### config.mk
export PLATFORM = ihp-sg13g2
export DESIGN_NAME = mem_arbiter
export DESIGN_NICKNAME = d
export VERILOG_FILES = /design/src/rtl/mem_arb_pkg.sv /design/src/rtl/rr_arb2.sv /design/src/rtl/mem_arbiter.sv
export SDC_FILE = /design/constraint.sdc
export NUM_CORES = 1
export LEC_CHECK = 0
export ABC_AREA = 0
export CAP_MARGIN = 10
export CORE_MARGIN = 20
export CORE_UTILIZATION = 35
export DETAILED_ROUTE_END_ITERATION = 12
export DONT_BUFFER_PORTS = 1
export PLACE_DENSITY_LB_ADDON = 0.3
export RECOVER_POWER = 50
export SYNTH_ARGS = -nofsm -noshare
export SYNTH_HDL_FRONTEND = slang
export SYNTH_SLANG_ARGS = --single-unit
### constraint.sdc
create_clock -name clk -period 1.3 [get_ports clk]
set_input_delay 0.195 -clock clk [delete_from_list [all_inputs] [get_ports clk]]
set_output_delay 0.195 -clock clk [all_outputs]
set_load 0.1 [all_outputs]
### src/rtl/mem_arb_pkg.sv
// Shared types for the two-port memory arbiter.
// Holds the FSM state encoding and the transaction-owner encoding.
package mem_arb_pkg;

   typedef enum logic {ST_IDLE, ST_WAIT} arb_state_e;
   typedef enum logic {OWN_IF, OWN_D} arb_owner_e;

   localparam int MAX_MEM_LATENCY = 7;

endpackage

### src/rtl/rr_arb2.sv
// Two-input round-robin selector; gnt[0] = fetch, gnt[1] = data.
// The previous winner loses a tie; the history register lives in the caller.
module rr_arb2
   import mem_arb_pkg::*;
(
   input  logic       req_if,
   input  logic       req_d,
   input  arb_owner_e last_grant,
   output logic [1:0] gnt
);

   always_comb begin
      gnt = {req_d, req_if};
      if (req_if && req_d) begin
         gnt = (last_grant == OWN_D) ? 2'b01 : 2'b10;
      end
   end

endmodule

### src/rtl/mem_arbiter.sv
// Shares one single-port memory between instruction fetch and load/store.
// One transaction in flight; response is returned MEM_LATENCY cycles after the strobe.
//
// state   | meaning
// ST_IDLE | no outstanding transaction, a request may be accepted
// ST_WAIT | one transaction outstanding, counting down to the response
module mem_arbiter
   import mem_arb_pkg::*;
#(
   parameter int XLEN        = 32,
   parameter int MEM_LATENCY = 1
)
(
   input  logic              clk,
   input  logic              rst,
   input  logic              if_req_valid,
   output logic              if_req_ready,
   input  logic [XLEN-1:0]   if_req_adr,
   output logic              if_rsp_valid,
   output logic [XLEN-1:0]   if_rsp_data,
   input  logic              d_req_valid,
   output logic              d_req_ready,
   input  logic [XLEN-1:0]   d_req_adr,
   input  logic              d_req_we,
   input  logic [XLEN-1:0]   d_req_wdata,
   input  logic [XLEN/8-1:0] d_req_be,
   output logic              d_rsp_valid,
   output logic [XLEN-1:0]   d_rsp_data,
   output logic              mem_req,
   output logic              mem_we,
   output logic [XLEN-1:0]   mem_adr,
   output logic [XLEN-1:0]   mem_wdata,
   output logic [XLEN/8-1:0] mem_be,
   input  logic [XLEN-1:0]   mem_rdata
);

   localparam int             CW       = $clog2(MEM_LATENCY + 1);
   localparam logic [CW-1:0]  CNT_LOAD = CW'(MEM_LATENCY - 1);

   arb_state_e    state_q, state_d;
   logic [CW-1:0] cnt_q, cnt_d;
   arb_owner_e    owner_q, owner_d;
   logic          owner_we_q, owner_we_d;
   arb_owner_e    last_grant_q, last_grant_d;
   logic [1:0]    gnt;

   rr_arb2 u_rr_arb2 (
      .req_if     (if_req_valid),
      .req_d      (d_req_valid),
      .last_grant (last_grant_q),
      .gnt        (gnt)
   );

   always_comb begin
      state_d      = state_q;
      cnt_d        = cnt_q;
      owner_d      = owner_q;
      owner_we_d   = owner_we_q;
      last_grant_d = last_grant_q;
      if_req_ready = 1'b0;
      d_req_ready  = 1'b0;
      if_rsp_valid = 1'b0;
      if_rsp_data  = '0;
      d_rsp_valid  = 1'b0;
      d_rsp_data   = '0;
      mem_req      = 1'b0;
      mem_we       = 1'b0;
      mem_adr      = '0;
      mem_wdata    = '0;
      mem_be       = '0;
      // Outputs are combinational, so they are forced quiet while reset is held.
      if (!rst) begin
         case (state_q)
            ST_IDLE: begin
               if (gnt != 2'b00) begin
                  mem_req      = 1'b1;
                  state_d      = ST_WAIT;
                  cnt_d        = CNT_LOAD;
                  owner_d      = gnt[1] ? OWN_D : OWN_IF;
                  owner_we_d   = gnt[1] & d_req_we;
                  last_grant_d = gnt[1] ? OWN_D : OWN_IF;
                  if (gnt[1]) begin
                     d_req_ready = 1'b1;
                     mem_we      = d_req_we;
                     mem_adr     = d_req_adr;
                     mem_wdata   = d_req_wdata;
                     mem_be      = d_req_be;
                  end else begin
                     if_req_ready = 1'b1;
                     mem_adr      = if_req_adr;
                     mem_be       = '1;
                  end
               end
            end
            ST_WAIT: begin
               if (cnt_q == '0) begin
                  state_d = ST_IDLE;
                  if (owner_q == OWN_D) begin
                     d_rsp_valid = 1'b1;
                     d_rsp_data  = owner_we_q ? '0 : mem_rdata;
                  end else begin
                     if_rsp_valid = 1'b1;
                     if_rsp_data  = mem_rdata;
                  end
               end else begin
                  cnt_d = cnt_q - CW'(1);
               end
            end
         endcase
      end
   end

   always_ff @(posedge clk or posedge rst) begin
      if (rst) begin
         state_q      <= ST_IDLE;
         cnt_q        <= '0;
         owner_q      <= OWN_IF;
         owner_we_q   <= 1'b0;
         last_grant_q <= OWN_D;
      end else begin
         state_q      <= state_d;
         cnt_q        <= cnt_d;
         owner_q      <= owner_d;
         owner_we_q   <= owner_we_d;
         last_grant_q <= last_grant_d;
      end
   end

endmodule

==> metrics.txt, run 1 <==
# TYPE chip_impl_metric gauge
chip_impl_info{name="run_status",value="aborted with a tool error"} 1
chip_impl_info{name="failed_stage",value="detailed placement (3_5_place_dp)"} 1
chip_impl_info{name="flow.first_error",value="[ERROR DPL-0038] Utilization greater than 100%, impossible to legalize"} 1
chip_impl_metric{name="std_cell_rows",unit=""} 21
chip_impl_metric{name="buffer_ports.inserted",unit=""} 0
chip_impl_metric{name="die_height",unit="microns"} 124
chip_impl_metric{name="synth_nets",unit=""} 394
chip_impl_metric{name="syn-instance-count",unit=""} 257
chip_impl_metric{name="pin_count",unit=""} 275
chip_impl_metric{name="synth-seq-area-share",unit="%"} 7.85
chip_impl_metric{name="syn_area",unit="sq mm"} 0.00250
chip_impl_metric{name="synth.avg_cell_area",unit="sq um"} 9.71
chip_impl_metric{name="synth_simple_gate_area_share",unit="%"} 51.7
chip_impl_metric{name="floorplan.initialDensity",unit="%"} 37.4
chip_impl_metric{name="gp_routability_congestion",unit=""} 0.661
chip_impl_info{name="combinational_family_with_the_most_area_after_synthesis",value="simple AND/OR/NAND/NOR gates"} 1
chip_impl_metric{name="synth.lib_cells_used.distinct",unit=""} 17
chip_impl_metric{name="ys.warnings.count",unit=""} 1
chip_impl_metric{name="fp.dieW",unit="microns"} 124
chip_impl_metric{name="synth_seq_cells",unit=""} 4
chip_impl_metric{name="post_synth_xor_area_fraction",unit="%"} 0
chip_impl_metric{name="compound_gate_fraction_of_synth_area",unit="%"} 26.5
chip_impl_metric{name="share_of_synthesized_area_spent_on_multiplexers",unit="%"} 0
per-stage QoR:
step,setup TNS (ps),instances
2_1_floorplan,-3130,257
3_3_place_gp,0,406
kinds of logic after synthesis:
logic type	count (synthesis)
buf+inv	40
flops	4
simple gates	141
compound gates	72
synth_stat cells:
library cell	count	area [sq um]
sg13g2_and2_1	97	880
sg13g2_a21oi_1	37	336
sg13g2_o21ai_1	33	299
sg13g2_nand3_1	32	290
sg13g2_buf_1	25	181
sg13g2_inv_1	9	49.0
sg13g2_buf_8	4	94.3
sg13g2_dfrbpq_1	4	196
sg13g2_nor2_1	4	29.0
sg13g2_nor2b_1	3	27.2
sg13g2_a21o_1	2	25.4
sg13g2_nand2b_1	2	18.1
sg13g2_and3_1	1	12.7
sg13g2_buf_4	1	14.5
sg13g2_inv_4	1	10.9
sg13g2_nand4_1	1	10.9
sg13g2_nor4_2	1	21.8
==> run 2, diff against run 1 <==
CORE_UTILIZATION = 20   (was 35)
PLACE_DENSITY_LB_ADDON = 0.15   (was 0.3)
==> run 2 against run 1 <==
The run now ends clean; area after synthesis is the same; synthesized cell count is the same.
==> metrics.txt, run 2 <==
# TYPE chip_impl_metric gauge
chip_impl_metric{name="ys.warnings.count",unit=""} 1
chip_impl_metric{name="n_antenna_cell",unit=""} 0
chip_impl_metric{name="power_leakage",unit="uW"} 0.430
chip_impl_metric{name="cp_data_arrival_time",unit="ps"} 1060
chip_impl_info{name="start_kind",value="flip-flop"} 1
chip_impl_metric{name="power_density",unit="mW/mm^2"} 320
chip_impl_info{name="tritoncts",value="built"} 1
chip_impl_info{name="timing.rr.end",value="owner_q$_DFFE_PP0P_"} 1
chip_impl_metric{name="nets",unit=""} 563
chip_impl_metric{name="fin_worst_hold_slack",unit="ps"} 171
chip_impl_info{name="worst_setup_path_startpoint",value="state_q$_DFFE_PP0N_"} 1
chip_impl_metric{name="fill_cells",unit=""} 606
chip_impl_metric{name="antenna_found_initial",unit=""} 0
chip_impl_metric{name="gp_routability_congestion",unit=""} 0.680
chip_impl_info{name="worst_hold_path_type",value="in2reg"} 1
chip_impl_metric{name="cts-hold-fix-buffers",unit=""} 0
chip_impl_info{name="run_status",value="finished, final reports clean"} 1
chip_impl_metric{name="ff2ff_setup_slack",unit="ps"} 490
chip_impl_metric{name="grt_max_degree",unit=""} 36
chip_impl_metric{name="netlist.area_leader.share",unit="%"} 35.2
chip_impl_metric{name="die_height",unit="microns"} 152
chip_impl_metric{name="cts-root-to-sink-buffers",unit=""} 2
chip_impl_info{name="criticalPathCategory",value="reg2out"} 1
chip_impl_metric{name="synth.lib_cells_used.distinct",unit=""} 17
chip_impl_metric{name="cts-buffers-inserted",unit=""} 3
chip_impl_info{name="rsz0062_at_grt",value="yes"} 1
chip_impl_metric{name="layout_worst_path_cycle_share",unit="%"} 96.7
chip_impl_metric{name="final_hold_vio_count",unit=""} 0
chip_impl_info{name="ys_top_cells_by_area",value="sg13g2_and2_1 35%, sg13g2_a21oi_1 13%, sg13g2_o21ai_1 12%"} 1
chip_impl_metric{name="pin_count",unit=""} 275
chip_impl_metric{name="hpwl",unit="mm"} 14.7
chip_impl_metric{name="floorplan.initialDensity",unit="%"} 21.2
chip_impl_metric{name="irDropWorstVdd",unit="uV"} 2590
chip_impl_info{name="ys_top_cells_by_count",value="97 x sg13g2_and2_1, 37 x sg13g2_a21oi_1, 33 x sg13g2_o21ai_1"} 1
chip_impl_metric{name="later_pin_clock_latency_in_the_skew_report",unit="ps"} 160
chip_impl_metric{name="power.total",unit="uW"} 2260
chip_impl_metric{name="synth.avg_cell_area",unit="sq um"} 9.71
chip_impl_metric{name="drc",unit=""} 0
chip_impl_metric{name="finClkSkew",unit="ps"} 3.21
chip_impl_metric{name="fp.dieArea",unit="sq mm"} 0.0230
chip_impl_metric{name="fp.dieW",unit="microns"} 152
chip_impl_metric{name="area_growth",unit="%"} 183
chip_impl_metric{name="drt-vias-per-instance",unit=""} 5.35
chip_impl_info{name="most_frequent_cell_after_synthesis",value="sg13g2_and2_1"} 1
chip_impl_metric{name="clk_transition_reported_paths",unit="ps"} 30
chip_impl_info{name="cell_accounting_for_the_most_synthesized_area",value="sg13g2_and2_1"} 1
chip_impl_metric{name="final_layout_size_suffix_gt1_share",unit="%"} 55.9
chip_impl_metric{name="synth-seq-area-share",unit="%"} 7.85
chip_impl_metric{name="global_route_usage_sum",unit="%"} 9.13
chip_impl_metric{name="critical_path.max_fanout",unit=""} 5
chip_impl_info{name="cts_root_buf",value="sg13g2_buf_4"} 1
chip_impl_metric{name="pre_cts_ws",unit="ps"} 35.9
chip_impl_metric{name="synth_seq_cells",unit=""} 4
chip_impl_metric{name="number_of_max_fanout_violations_in_the_final_report",unit=""} 0
chip_impl_metric{name="syn-instance-count",unit=""} 257
chip_impl_info{name="layout_commonest_cell",value="sg13g2_buf_8"} 1
chip_impl_metric{name="worst-endpoint-required",unit="ps"} 1110
chip_impl_metric{name="std_cell_rows",unit=""} 28
chip_impl_metric{name="antenna_left",unit=""} 0
chip_impl_info{name="synth-main-ff-cell",value="sg13g2_dfrbpq_1"} 1
chip_impl_info{name="setup.worst_path.end",value="if_rsp_data[26]"} 1
chip_impl_metric{name="clock.fmax",unit="GHz"} 0.795
chip_impl_metric{name="setup-violations-final",unit=""} 0
chip_impl_metric{name="first_global_vias",unit=""} 2315
chip_impl_metric{name="final.min_clock_period",unit="ps"} 1260
chip_impl_metric{name="clock-sinks",unit=""} 4
chip_impl_metric{name="timing.max_slew.rel_slack",unit="%"} 88.1
chip_impl_metric{name="htree_num_levels",unit=""} 1
chip_impl_metric{name="worst_slew_pin_slew",unit="ps"} 298
chip_impl_info{name="layout_common_cells",value="106 x sg13g2_buf_8, 60 x sg13g2_and2_1, 37 x sg13g2_and2_2"} 1
chip_impl_metric{name="first_pass_grt_wire_length",unit="mm"} 22.4
chip_impl_metric{name="wl_per_cell",unit="microns"} 37.7
chip_impl_metric{name="buffer_ports.inserted",unit=""} 0
chip_impl_metric{name="num_vias",unit=""} 2269
chip_impl_metric{name="timing.final.ws_setup",unit="ps"} 42.6
chip_impl_metric{name="tap_cells",unit=""} 0
chip_impl_info{name="r2r-start",value="last_grant_q$_DFFE_PP1P_"} 1
chip_impl_metric{name="core",unit="sq mm"} 0.0118
chip_impl_metric{name="r2r.worst_path.cells",unit=""} 5
chip_impl_info{name="critical_path.endpoint_type",value="output pin"} 1
chip_impl_metric{name="grt_remaining_overflow",unit=""} 0
chip_impl_metric{name="drt-total-wl",unit="mm"} 16.0
chip_impl_metric{name="timing.final.max_slew_violations",unit=""} 0
chip_impl_metric{name="first_pass_iters",unit=""} 4
chip_impl_metric{name="detail_route.iter0.violations",unit=""} 62
chip_impl_metric{name="drv_cap",unit=""} 0
chip_impl_metric{name="synth_nets",unit=""} 394
chip_impl_metric{name="syn_area",unit="sq mm"} 0.00250
run 2: cell counts after synthesis:
No cell type changed its count.
run 2: worst min path at each step:
stage                     cells after the start                        to                startpoint
after global routing                          2    owner_we_q$_DFFE_PP0P_                  d_req_we
after global placement                        2  last_grant_q$_DFFE_PP1P_  last_grant_q$_DFFE_PP1P_
after floorplan                               2  last_grant_q$_DFFE_PP1P_  last_grant_q$_DFFE_PP1P_
after CTS                                     2    owner_we_q$_DFFE_PP0P_                  d_req_we
after detailed placement                      2    owner_we_q$_DFFE_PP0P_    owner_we_q$_DFFE_PP0P_
final                                         2    owner_we_q$_DFFE_PP0P_                  d_req_we
run 2: cells by family after synthesis:
logic type	after synthesis	synth area share [%]
and+or+nand+nor	141	51.7
AOI/OAI and AO/OA	72	26.5
buffers and inverters	40	14.0
DFF	4	7.85
run 2: final cells by class:
class	count	area, sq um	share of cell area, %
repair buffers	194	4600	65.2
inverters	10	59.9	0.848
multi-input cells	213	2160	30.6
clock buffers	3	43.5	0.617
flip-flops and latches	4	198	2.80
run 2: critical path: stages (launching register included):
cell             delay (ps)
sg13g2_dfrbpq_2         200
sg13g2_nor2b_2          120
sg13g2_nor2b_2          120
sg13g2_buf_2            110
sg13g2_buf_1            120
sg13g2_and2_2           150
sg13g2_buf_16            90
run 2: metrics by stage:
stage	setup TNS, ps	cells	util (%)	cell area (sq um)
floorplan	-3130	257	-	2670
CTS	0	415	58.5	6890
finish	0	424	59.9	7060
global placement	0	407	57.2	6740
global route	-5.87	424	59.9	7060
detailed placement	0	407	57.2	6740
run 2: repair_timing:
| item | in CTS | in global routing |
|---|---|---|
| resized for setup | 23 | 19 |
| setup buffers | 5 | 9 |
| pin swaps | 0 | 3 |
| setup endpoints to repair | 102 | 97 |
run 2: layer usage:
| layer | track usage [%] | up-vias | wire length [microns] |
|---|---|---|---|
| Metal4 | 0 | 0 | 27 |
| Metal2 | 23.2 | 1074 | 8690 |
| Metal1 | - | 1183 | - |
| Metal5 | 0 | - | 0 |
| Metal3 | 14.4 | 12 | 7250 |
run 2: report_power, final:
part           switching [uW]  internal, uW
sequential               12.8           200
combinational            1180           747
clock                    39.2          83.8
(Power assumes the default switching activity.)
==> run 3, diff against run 2 <==
clock period = 1.1 ns   (was 1.3 ns; I/O delays follow)
==> run 3 against run 2 <==
Hold slack got worse by 20 ps; highest routed layer is now Metal5; critical path depth increased by 1; first-iteration DRC count increased by 53%; flip-flop and latch count unchanged; worst setup slack got worse by 170 ps; combinational power increased by 51%; non-clock buffer count increased by 11; the flow now finishes with violations (setup timing); largest power group unchanged; clock power increased by 13%; register-to-register slack got worse by 190 ps; sequential power increased by 19%; clock skew decreased by 1.9 ps; critical endpoint is now mem_wdata[9].
==> metrics.txt, run 3 (same netlist as run 2, synthesis figures left out) <==
# TYPE chip_impl_metric gauge
chip_impl_metric{name="setup-violations-final",unit=""} 131
chip_impl_info{name="cts_root_buf",value="sg13g2_buf_4"} 1
chip_impl_info{name="violations",value="setup timing"} 1
chip_impl_metric{name="worst-endpoint-required",unit="ps"} 940
chip_impl_metric{name="core",unit="sq mm"} 0.0118
chip_impl_metric{name="final_layout_size_suffix_gt1_share",unit="%"} 76.8
chip_impl_metric{name="wl_metal3",unit="mm"} 9.57
chip_impl_metric{name="later_pin_clock_latency_in_the_skew_report",unit="ps"} 150
chip_impl_metric{name="worst_path_largest_cell_delay",unit="ps"} 190
chip_impl_metric{name="n_antenna_cell",unit=""} 0
chip_impl_metric{name="finClkSkew",unit="ps"} 1.32
chip_impl_info{name="r2r-start",value="state_q$_DFFE_PP0N_"} 1
chip_impl_metric{name="timing.final.max_slew_violations",unit=""} 0
chip_impl_metric{name="global_route_usage_sum",unit="%"} 10.7
chip_impl_metric{name="power_frac_comb",unit="%"} 88.0
chip_impl_metric{name="final_core_utilization",unit="%"} 79.8
chip_impl_metric{name="gp_routability_congestion",unit=""} 0.671
chip_impl_metric{name="antenna_left",unit=""} 0
chip_impl_metric{name="fp.dieArea",unit="sq mm"} 0.0230
chip_impl_metric{name="power_leakage",unit="uW"} 0.370
chip_impl_metric{name="share_clk_of_total_power",unit="%"} 4.2
chip_impl_metric{name="clk_transition_reported_paths",unit="ps"} 30
chip_impl_metric{name="cp_data_arrival_time",unit="ps"} 1060
chip_impl_metric{name="detail_route.iter0.violations",unit=""} 95
chip_impl_metric{name="nets",unit=""} 574
chip_impl_metric{name="layout_worst_path_cycle_share",unit="%"} 111
chip_impl_metric{name="antenna_found_initial",unit=""} 0
chip_impl_metric{name="tap_cells",unit=""} 0
chip_impl_metric{name="fp.dieW",unit="microns"} 152
chip_impl_metric{name="buffer_ports.inserted",unit=""} 0
chip_impl_metric{name="hpwl",unit="mm"} 16.1
chip_impl_metric{name="first_global_vias",unit=""} 2522
chip_impl_metric{name="grt_max_degree",unit=""} 36
chip_impl_metric{name="p_sw",unit="uW"} 1590
chip_impl_info{name="critPathSlowestCell",value="sg13g2_dfrbpq_2"} 1
chip_impl_metric{name="power.share.switching",unit="%"} 48.5
chip_impl_metric{name="intPower",unit="uW"} 1690
chip_impl_info{name="hold_start",value="rst"} 1
chip_impl_metric{name="die_height",unit="microns"} 152
chip_impl_metric{name="irDropWorstVdd",unit="uV"} 5260
chip_impl_metric{name="drv_cap",unit=""} 0
chip_impl_metric{name="first_pass_grt_wire_length",unit="mm"} 25.8
chip_impl_info{name="critical_path.most_common_cell",value="sg13g2_buf_16"} 1
chip_impl_metric{name="drt-total-wl",unit="mm"} 19.5
chip_impl_metric{name="pin_count",unit=""} 275
chip_impl_info{name="rsz0062_at_grt",value="yes"} 1
chip_impl_info{name="criticalPathCategory",value="reg2out"} 1
chip_impl_metric{name="share_seq_of_total_power",unit="%"} 7.7
chip_impl_metric{name="area_growth",unit="%"} 277
chip_impl_info{name="tritoncts",value="built"} 1
chip_impl_info{name="crit_chain",value="buf_8 -> nor4_2 -> buf_8 -> buf_16 -> buf_16 -> and2_2 -> buf_16"} 1
chip_impl_metric{name="detailroute.wirelength.metal4",unit="microns"} 164
chip_impl_metric{name="critical_path.max_fanout",unit=""} 8
chip_impl_metric{name="floorplan.initialDensity",unit="%"} 21.2
chip_impl_metric{name="pre_cts_ws",unit="ps"} -131
chip_impl_metric{name="cts-root-to-sink-buffers",unit=""} 2
chip_impl_info{name="critical_path.endpoint_type",value="output pin"} 1
chip_impl_metric{name="htree_num_levels",unit=""} 1
chip_impl_metric{name="timing.final.ws_setup",unit="ps"} -125
chip_impl_metric{name="cts-buffers-inserted",unit=""} 3
chip_impl_metric{name="std_cell_rows",unit=""} 28
chip_impl_metric{name="first_pass_iters",unit=""} 4
chip_impl_info{name="layout_commonest_cell",value="sg13g2_buf_16"} 1
chip_impl_metric{name="final_hold_vio_count",unit=""} 0
chip_impl_info{name="start_kind",value="flip-flop"} 1
chip_impl_info{name="worst_setup_path_startpoint",value="state_q$_DFFE_PP0N_"} 1
chip_impl_metric{name="worst_slew_pin_slew",unit="ps"} 166
chip_impl_metric{name="grt_remaining_overflow",unit=""} 0
chip_impl_metric{name="drc",unit=""} 0
chip_impl_metric{name="clock.fmax",unit="GHz"} 0.817
chip_impl_metric{name="clock-sinks",unit=""} 4
chip_impl_metric{name="number_of_max_fanout_violations_in_the_final_report",unit=""} 0
chip_impl_metric{name="wl_per_cell",unit="microns"} 44.9
chip_impl_metric{name="num_vias",unit=""} 2465
chip_impl_metric{name="timing.max_slew.rel_slack",unit="%"} 93.4
chip_impl_info{name="run_status",value="complete, but fails checks"} 1
chip_impl_metric{name="fin_worst_hold_slack",unit="ps"} 151
chip_impl_metric{name="drt-metal2-wl",unit="mm"} 9.77
chip_impl_info{name="top_signal_layer_used",value="Metal5"} 1
chip_impl_metric{name="final.min_clock_period",unit="ps"} 1220
chip_impl_info{name="layout_common_cells",value="107 x sg13g2_buf_16, 92 x sg13g2_and2_2, 70 x sg13g2_buf_8"} 1
chip_impl_metric{name="drt-vias-per-instance",unit=""} 5.67
chip_impl_info{name="worst_hold_path_type",value="in2reg"} 1
chip_impl_metric{name="power_density",unit="mW/mm^2"} 349
[run 3: critical path: cells and delay by family, from the launching register on]
kind,cells,cell delay (ps)
buffers and inverters,5,440
AND/OR/NAND/NOR,2,280
flip-flops,1,190
[run 3: per-layer routing]
| metal | up-vias | global-route usage [%] |
|---|---|---|
| Metal5 | - | 0 |
| Metal4 | 2 | 0 |
| Metal3 | 48 | 18.5 |
| Metal2 | 1207 | 24.9 |
| Metal1 | 1208 | - |
[run 3: area by class of cell]
class	instances	area (sq um)
Timing Repair Buffer	205	6750
Sequential cell	4	200
Fill cell	405	2380
Inverter	10	65.3
Clock buffer	3	43.5
Multi-Input combinational cell	213	2350
[run 3: power by group through the flow]
stage	combinational, uW	sequential (uW)	clock (uW)
after floorplan	1410	246	0
after global placement	2510	247	0
after detailed placement	2540	248	0
after CTS	2720	251	138
after global routing	2960	256	147
final	2890	253	139
[run 3: repair_timing]
| action | in CTS | in global routing |
|---|---|---|
| setup buffers | 8 | 12 |
| setup endpoints to repair | 136 | 137 |
| hold buffers | 0 | 0 |
| pin swaps | 75 | 24 |
| resized for setup | 61 | 37 |
| gates cloned | 0 | 0 |
[run 3: final timing paths]
| check | endpoint | slack, ps | depth (start not counted) |
|---|---|---|---|
| hold / removal | state_q$_DFFE_PP0N_ | 150 | 1 |
| min in group asynchronous | state_q$_DFFE_PP0N_ | 220 | 1 |
| max in group asynchronous | last_grant_q$_DFFE_PP1P_ | 860 | 1 |
| hold reg to reg | owner_we_q$_DFFE_PP0P_ | 310 | 2 |
| setup reg to reg | owner_q$_DFFE_PP0P_ | 300 | 5 |
| setup / recovery | mem_wdata[9] | -120 | 7 |
[run 3: through the flow]
stage	cell area, sq um	setup TNS (ps)	instances	power [uW]
finish	9410	-10460	435	3280
floorplan	2910	-5720	257	1650
detailed placement	8360	-2550	413	2780
CTS	9010	-10230	424	3110
global route	9410	-16560	435	3360
global placement	8330	0	409	2750
